## config.mk

```make
export PLATFORM = ihp-sg13g2
export DESIGN_NAME = tdl
export DESIGN_NICKNAME = d
export VERILOG_FILES = /design/src/rtl/tdl_pkg.sv /design/src/rtl/tdl_stage.sv /design/src/rtl/tdl.sv
export SDC_FILE = /design/constraint.sdc
export NUM_CORES = 1
export LEC_CHECK = 0
export BUFFER_PORTS_ARGS = -buffer_cell sg13g2_buf_2
export CORE_AREA = 18 18 81 84
export DETAILED_ROUTE_END_ITERATION = 8
export DIE_AREA = 0 0 99 102
export PLACE_DENSITY = 0.62
export SYNTH_ARGS = -nofsm -noshare
export SYNTH_HDL_FRONTEND = slang
export SYNTH_HIERARCHICAL = 1
export SYNTH_SLANG_ARGS = --single-unit
```

## constraint.sdc

```tcl
create_clock -name clock -period 1 [get_ports clock]
set_input_delay 0.15 -clock clock [delete_from_list [all_inputs] [get_ports clock]]
set_output_delay 0.15 -clock clock [all_outputs]
set_load 0.02 [all_outputs]
```

## src/rtl/tdl_pkg.sv

```systemverilog
// Shared transmitter constants for the tapped delay line and the FIR logic
// that consumes its tap vector.
package tdl_pkg;

    // Default number of symbol periods covered beyond the newest tap.
    localparam int TDL_SPAN_DEFAULT = 16;

    // Legal SPAN range; the top level refuses to elaborate outside it.
    localparam int TDL_SPAN_MIN = 1;
    localparam int TDL_SPAN_MAX = 255;

    // Tap-vector width for a given span. FIR coefficient arrays size
    // themselves with this so they always line up with the tap vector.
    function automatic int tdl_tap_width(input int span);
        return span + 1;
    endfunction

    // True when a span value can be built.
    function automatic bit tdl_span_legal(input int span);
        return (span >= TDL_SPAN_MIN) && (span <= TDL_SPAN_MAX);
    endfunction

endpackage : tdl_pkg

```

## src/rtl/tdl_stage.sv

```systemverilog
// One delay-line stage: a single flip-flop with synchronous active-high clear.
module tdl_stage (
    input  logic clk_i,
    input  logic clr_i,
    input  logic d_i,
    output logic q_o
);

    logic q_q;
    logic q_d;

    // Clear wins over loading the upstream sample.
    always_comb begin
        q_d = d_i;
        if (clr_i) begin
            q_d = 1'b0;
        end
    end

    // Stage register, updated every rising edge.
    always_ff @(posedge clk_i) begin
        q_q <= q_d;
    end

    assign q_o = q_q;

endmodule : tdl_stage

```

## src/rtl/tdl.sv

```systemverilog
// Tapped delay line: shifts the serial symbol stream through SPAN+1 stages
// and exposes every stage as a tap vector (out[0] newest, out[SPAN] oldest).
module tdl
    import tdl_pkg::*;
#(
    parameter int SPAN = TDL_SPAN_DEFAULT
) (
    input  logic          clock,
    input  logic          reset,
    input  logic          in,
    output logic [SPAN:0] out
);

    localparam int TAP_W = tdl_tap_width(SPAN);

    // Refuse to build a line with no history or a span beyond the FIR range.
    generate
        if (!tdl_span_legal(SPAN)) begin : g_span_check
            $error("tdl: SPAN=%0d outside legal range %0d..%0d",
                   SPAN, TDL_SPAN_MIN, TDL_SPAN_MAX);
        end
    endgenerate

    logic [TAP_W-1:0] tap_q;

    // Stage 0 samples the serial input; every later stage samples its
    // predecessor, so a symbol reaches tap k after k+1 edges.
    generate
        for (genvar k = 0; k < TAP_W; k++) begin : g_stage
            if (k == 0) begin : g_head
                tdl_stage u_stage (
                    .clk_i (clock),
                    .clr_i (reset),
                    .d_i   (in),
                    .q_o   (tap_q[k])
                );
            end else begin : g_body
                tdl_stage u_stage (
                    .clk_i (clock),
                    .clr_i (reset),
                    .d_i   (tap_q[k-1]),
                    .q_o   (tap_q[k])
                );
            end
        end
    endgenerate

    // Taps leave straight from the stage registers; no path from in to out.
    assign out = tap_q;

endmodule : tdl

```

## ihp-sg13g2_excerpts/config.mk

```make
# Excerpt of ihp-sg13g2/config.mk
# A value set with ?= is a default, which the design's own settings replace.
export DONT_USE_CELLS += \
sg13g2_lgcp_1 \
sg13g2_sighold \
sg13g2_slgcp_1 \
sg13g2_dfrbp_2
export CORE_MARGIN ?= 17.5
export PLACE_DENSITY ?= 0.65
export MIN_ROUTING_LAYER    ?= Metal2
export MAX_ROUTING_LAYER    ?= Metal5
```

## ihp-sg13g2_excerpts/tech.lef

```lef
# Excerpt of ihp-sg13g2/lef/sg13g2_tech.lef
LAYER Metal2
  TYPE ROUTING ;
  DIRECTION VERTICAL ;
  PITCH 0.48 ;
  WIDTH 0.20 ;
END Metal2
LAYER Metal3
  TYPE ROUTING ;
  DIRECTION HORIZONTAL ;
  PITCH 0.42 ;
  WIDTH 0.20 ;
END Metal3
LAYER Metal4
  TYPE ROUTING ;
  DIRECTION VERTICAL ;
  PITCH 0.48 ;
  WIDTH 0.20 ;
END Metal4
LAYER Metal5
  TYPE ROUTING ;
  DIRECTION HORIZONTAL ;
  PITCH 0.42 ;
  WIDTH 0.20 ;
END Metal5
# Excerpt of ihp-sg13g2/lef/sg13g2_stdcell.lef
SITE CoreSite
  CLASS CORE ;
  SIZE 0.48 BY 3.78 ;
END CoreSite
```

## ihp-sg13g2_excerpts/setRC.tcl

```tcl
# Excerpt of ihp-sg13g2/setRC.tcl
# kohm/um and pF/um, for estimates until the routed wires are extracted.
set_layer_rc -layer Metal2 -resistance 2.53519E-03 -capacitance 1.69121E-04
set_layer_rc -layer Metal3 -resistance 1.54329E-03 -capacitance 1.82832E-04
set_layer_rc -layer Metal4 -resistance 6.31424E-04 -capacitance 1.66454E-04
set_layer_rc -layer Metal5 -resistance 6.84051E-04 -capacitance 8.57431E-05
set_wire_rc -signal -resistance 2.07259E-03 -capacitance 1.73072E-04
set_wire_rc -clock -resistance 2.48603E-03 -capacitance 1.44812E-04
```

## ihp-sg13g2_excerpts/cells.lib

```liberty
/* An excerpt, not the whole library; the values are those that the flow read. It holds, for a
   selection of cell families, the type with the most instances after synthesis. Some cells of the
   worst setup path after layout are included. Delay tables are given for some arcs of that path.
   Everything else is left out. */
/* ihp-sg13g2/lib/sg13g2_stdcell_typ_1p20V_25C.lib */
library (sg13g2_stdcell_typ_1p20V_25C) {
  delay_model : table_lookup;
  capacitive_load_unit (1,pf);
  leakage_power_unit : "1pW";
  time_unit : "1ns";
  voltage_unit : "1V";
  nom_temperature : 25;
  nom_voltage : 1.2;
  operating_conditions (sg13g2_stdcell_typ_1p20V_25C) {
    process : 1;
    temperature : 25;
    voltage : 1.2;
  }
  lu_table_template (TIMING_DELAY_7x7ds1) {
    variable_1 : input_net_transition;
    variable_2 : total_output_net_capacitance;
  }
  cell (sg13g2_buf_2) {
    area : 9.072;
    pin (X) {
      direction : "output";
      function : "A";
      max_capacitance : 0.6;
      timing () {
        related_pin : "A";
        timing_sense : positive_unate;
        timing_type : combinational;
        cell_rise (TIMING_DELAY_7x7ds1) {
          index_1 ("0.0186, 0.0966, 0.174, 0.3294, 0.6408, 1.263, 2.5074");
          index_2 ("0.001, 0.0468, 0.078, 0.1296, 0.216, 0.36, 0.6");
          values ( \
            "0.0560683, 0.126202, 0.169967, 0.241918, 0.362315, 0.562233, 0.895548", \
            "0.0935084, 0.164723, 0.20844, 0.280341, 0.400506, 0.601202, 0.934418", \
            "0.117733, 0.190429, 0.234213, 0.306203, 0.42641, 0.626761, 0.960431", \
            "0.152792, 0.229717, 0.272788, 0.344359, 0.46425, 0.664215, 0.997503", \
            "0.200937, 0.287749, 0.330368, 0.401223, 0.520785, 0.719891, 1.05289", \
            "0.26609, 0.368462, 0.411913, 0.48229, 0.601108, 0.800279, 1.13212", \
            "0.354724, 0.48041, 0.528316, 0.600564, 0.719995, 0.917843, 1.24889" \
          );
        }
      }
    }
    pin (A) {
      direction : "input";
      capacitance : 0.00261926;
    }
  }
  cell (sg13g2_dfrbpq_1) {
    area : 48.9888;
    cell_leakage_power : 510.516;
    pin (Q) {
      direction : "output";
      function : "IQ";
      max_capacitance : 0.3;
      timing () {
        related_pin : "CLK";
        timing_sense : non_unate;
        timing_type : rising_edge;
        cell_rise (TIMING_DELAY_7x7ds1) {
          index_1 ("0.0186, 0.0966, 0.174, 0.3294, 0.6408, 1.263, 2.5074");
          index_2 ("0.001, 0.0234, 0.039, 0.0648, 0.108, 0.18, 0.3");
          values ( \
            "0.156312, 0.221556, 0.264872, 0.336742, 0.456284, 0.655461, 0.98727", \
            "0.193883, 0.259702, 0.303134, 0.374646, 0.494267, 0.693571, 1.02603", \
            "0.219552, 0.28525, 0.328671, 0.400172, 0.519756, 0.718981, 1.05283", \
            "0.258003, 0.323679, 0.367198, 0.438686, 0.558207, 0.75734, 1.0894", \
            "0.313349, 0.378983, 0.422406, 0.494019, 0.613563, 0.812697, 1.14462", \
            "0.389671, 0.455303, 0.498808, 0.570266, 0.689911, 0.889149, 1.22102", \
            "0.492522, 0.55849, 0.601935, 0.673454, 0.793027, 0.992345, 1.32417" \
          );
        }
      }
    }
    pin (CLK) {
      direction : "input";
      capacitance : 0.00276968;
    }
    pin (D) {
      direction : "input";
      capacitance : 0.00141962;
    }
    pin (RESET_B) {
      direction : "input";
      capacitance : 0.00508666;
    }
    ff (IQ,IQN) {
      clear : "RESET_B'";
      clocked_on : "CLK";
      next_state : "D";
    }
  }
  cell (sg13g2_nor2b_2) {
    area : 12.7008;
    cell_leakage_power : 219.031;
    pin (Y) {
      direction : "output";
      function : "!(A+!B_N)";
      max_capacitance : 0.6;
    }
    pin (A) {
      direction : "input";
      capacitance : 0.00567165;
    }
    pin (B_N) {
      direction : "input";
      capacitance : 0.00268047;
    }
  }
  cell (sg13g2_tiehi) {
    area : 7.2576;
    cell_leakage_power : 58.0661;
    pin (L_HI) {
      direction : "output";
      function : "1";
    }
  }
}
```

Use of the excerpt's cells after synthesis
{ "synth_cells_by_type": {"columns": ["lib_cell", "count", "total_area_um2"], "rows": [
  ["dfrbpq_1", 17, 832.8],
  ["nor2b_2", 17, 215.9],
  ["tiehi", 17, 123.4],
  ["total", 51, 1172.1]
]} }

Slew, load and delay along the final worst setup path
Loads are pin plus wire capacitance. Wire resistance can move a delay away from a plain table lookup.
{ "layout_path_start": {"path_type": "register to output", "launch_clock_arrival_ns": 0.1814} }
{ "layout_path_arcs": {"columns": ["lib_cell", "pins", "edge_in_out", "input_wire_delay_ns", "input_slew_ns", "output_load_pF", "cell_delay_ns"], "rows": [
  ["dfrbpq_1", "CLK -> Q", "rise -> rise", 0.0000, 0.0533, 0.0123, 0.2059],
  ["buf_2", "A -> X", "rise -> rise", 0.0002, 0.0588, 0.0219, 0.1074]
]} }
{ "layout_capture": {"arrival_time_ns": 0.4952, "required_ns": 0.8500, "path_slack_ns": 0.3548} }

==> flow_summary.toml <==
[clock_tree]
clkLatencyLatePin_ns = 0.18
clk_transition_reported_paths_ns = 0.05
cts_sinks = 17
cts_tree = "built"
holdBufCountCts = 0
post-cts-setup-buffers = 0
cts_resized = 0
clock-root-buffer = "buf_2"
clockBufferDepth = 2
htree_num_levels = 2
cts_buffers = 5

[placement]
placed_cells = 72
gp_congestion = 0.481
dp_hpwl_mm = 1.33
portBuffers = 19
dp_slack_ns = 0.378

[routing]
ant_nets = 0
wl_per_cell_um = 21.2
metal3_length_um = 843
viasPerCell = 3.95
wl_mm = 1.70
dr_wl_metal4_um = 0
drt-metal2-wl_um = 852
drtIter0Drc = 18
first_pass_iters = 2
top_layer = "Metal3"
drc = 0
num_vias = 316

[sta]
worst_slack_ns = 0.355
max_slew_margin_pct = 92.6
fin_setup_tns_ns = 0
finalSetupViolCount = 0
final_max_slew_viol_count = 0
hold_violations = 0
finClkSkew_ns = 0.00147
period_share_pct = 64.5
clock.fmax_mhz = 1550
min_period_ns = 0.645
drv_fanout = 0
worst_pin_slew_ns = 0.185
rsz0062_at_grt = "false"

[worst_setup_path]
critPathCaptureType = "output pin"
rrSetupSlack_ns = 0.57
worstPathArrival_ns = 0.50
startpoint_type = "flip-flop"
max_stage_delay_ns = 0.21
crit_family = "flip-flops"
worstReg2RegStart = "g_stage[2].g_body.u_stage/q_o"
reg2reg_to = "g_stage[3].g_body.u_stage/q_o"
cp.required_ns = 0.85
cp.buffers_inverters = 1
cp_cell_sequence = "buf_2"
cp_max_fo = 2
critPathKind = "flip-flop to output pin"
worstRegToRegCells = 1
slowest_stage = "dfrbpq_1"

[yosys]
yosysSeqAreaShare_pct = 71.1
yosysWarnings = 20
ys_ff_latch = 17
syn-cell-area_um2 = 1170
synth_nets = 54
synth_top_area_share_pct = 71.1
syn-instance-count = 51
avgSynthCellArea_um2 = 23.0
synth_area_leader_cell = "dfrbpq_1"
synth_cell_types = 3
synth.area.top_cells = "dfrbpq_1 71%, nor2b_2 18%, tiehi 11%"

[layout]
area_growth_pct = 21.4
multiInputGateArea_um2 = 216
regArea_um2 = 833
drive_above_1_share_pct = 52.5
diodes = 0
final_cells = 80
final_nets = 82
fillerInstances = 257

[worst_hold_path]
whs_path_depth = 2
hp-start = "reset"
min-delay-path-class = "primary input to flip-flop"
worstHoldEndpoint = "g_stage[9].g_body.u_stage/q_o"

[power]
power.ir.vdd_worst_uv = 8150
p_leak_nw = 167
powerDensity_nw_per_um2 = 855

[floorplanning]
die_h_um = 102
rows = 17
die-area_um2 = 10100
floorplan.initialDensity_pct = 29.2
io_pins = 20
dieWidth_um = 99
taps = 0
core-area_um2 = 4010

[grt]
grt_start_max_net_pins = 9
antenna_found_initial = 0
grt_pass1_vias = 365
grt_pass1_wl_mm = 2.56
overflow = 0
grt_util_all_layers_pct = 2.62

[run]
cap_violations = 0

[status]
outcome = "finished, final reports clean"
[cell families after synthesis]
group            share of synthesized area [%]
DFF                                       71.1
other                                     10.5
and+or+nand+nor                           18.4
[cell usage after synthesis]
library cell / number
dfrbpq_1: 17
nor2b_2: 17
tiehi: 17
[flip-flops by register name (all words and copies together), names as in the netlist]
signal / cells
g_stage.g_body.u_stage/q_o: 16
g_stage.g_head.u_stage/q_o: 1
[layout by cell type, fill, tap and decap left out]
master | synthesis | final
buf_2 | 0 | 25
nor2b_2 | 17 | 17
dfrbpq_1 | 17 | 17
tiehi | 17 | 17
inv_1 | 0 | 3
buf_1 | 0 | 1
[through the flow]
step	hold WS (ns)	util, %	instance area [um^2]	power [mW]
3_3_place_gp	0.273	33.9	1360	0.971
6_report	0.118	35.5	1420	1.22
3_5_place_dp	0.275	33.9	1360	0.972
4_1_cts	0.111	35.5	1420	1.23
2_1_floorplan	0.200	-	1170	0.953
5_1_grt	0.0964	35.5	1420	1.26
[report_power, final]
part | internal (mW) | switching (mW) | total [mW]
combinational | 0.0123 | 0.0226 | 0.0349
clock | 0.108 | 0.150 | 0.259
sequential | 0.921 | 0.00201 | 0.923
[final cells by class]
class                   count  share of cell area [%]
tie cells                  17                    8.67
clock inverters             3                    1.15
multi-input cells          17                    15.2
flip-flops and latches     17                    58.5
repair buffers             21                    13.3
clock buffers               5                    3.19
[routing by layer]
layer,vias up,global-route usage (%)
Metal4,0,0
Metal3,0,4.24
Metal2,124,6.44
Metal1,192,-
Metal5,-,0
[how the worst max path moves through the flow]
stage / slack, ns / depth (start not counted) / to / start
after global placement: 0.41 / 3 / g_stage[5].g_body.u_stage/q_o / reset
after CTS: 0.32 / 1 / out[2] / g_stage[2].g_body.u_stage/q_o
final: 0.35 / 1 / out[2] / g_stage[2].g_body.u_stage/q_o
after detailed placement: 0.38 / 3 / g_stage[3].g_body.u_stage/q_o / reset
after floorplan: 0.55 / 1 / g_stage[10].g_body.u_stage/q_o / g_stage[9].g_body.u_stage/q_o
after global routing: 0.29 / 1 / out[2] / g_stage[2].g_body.u_stage/q_o
(Power assumes the default switching activity.)
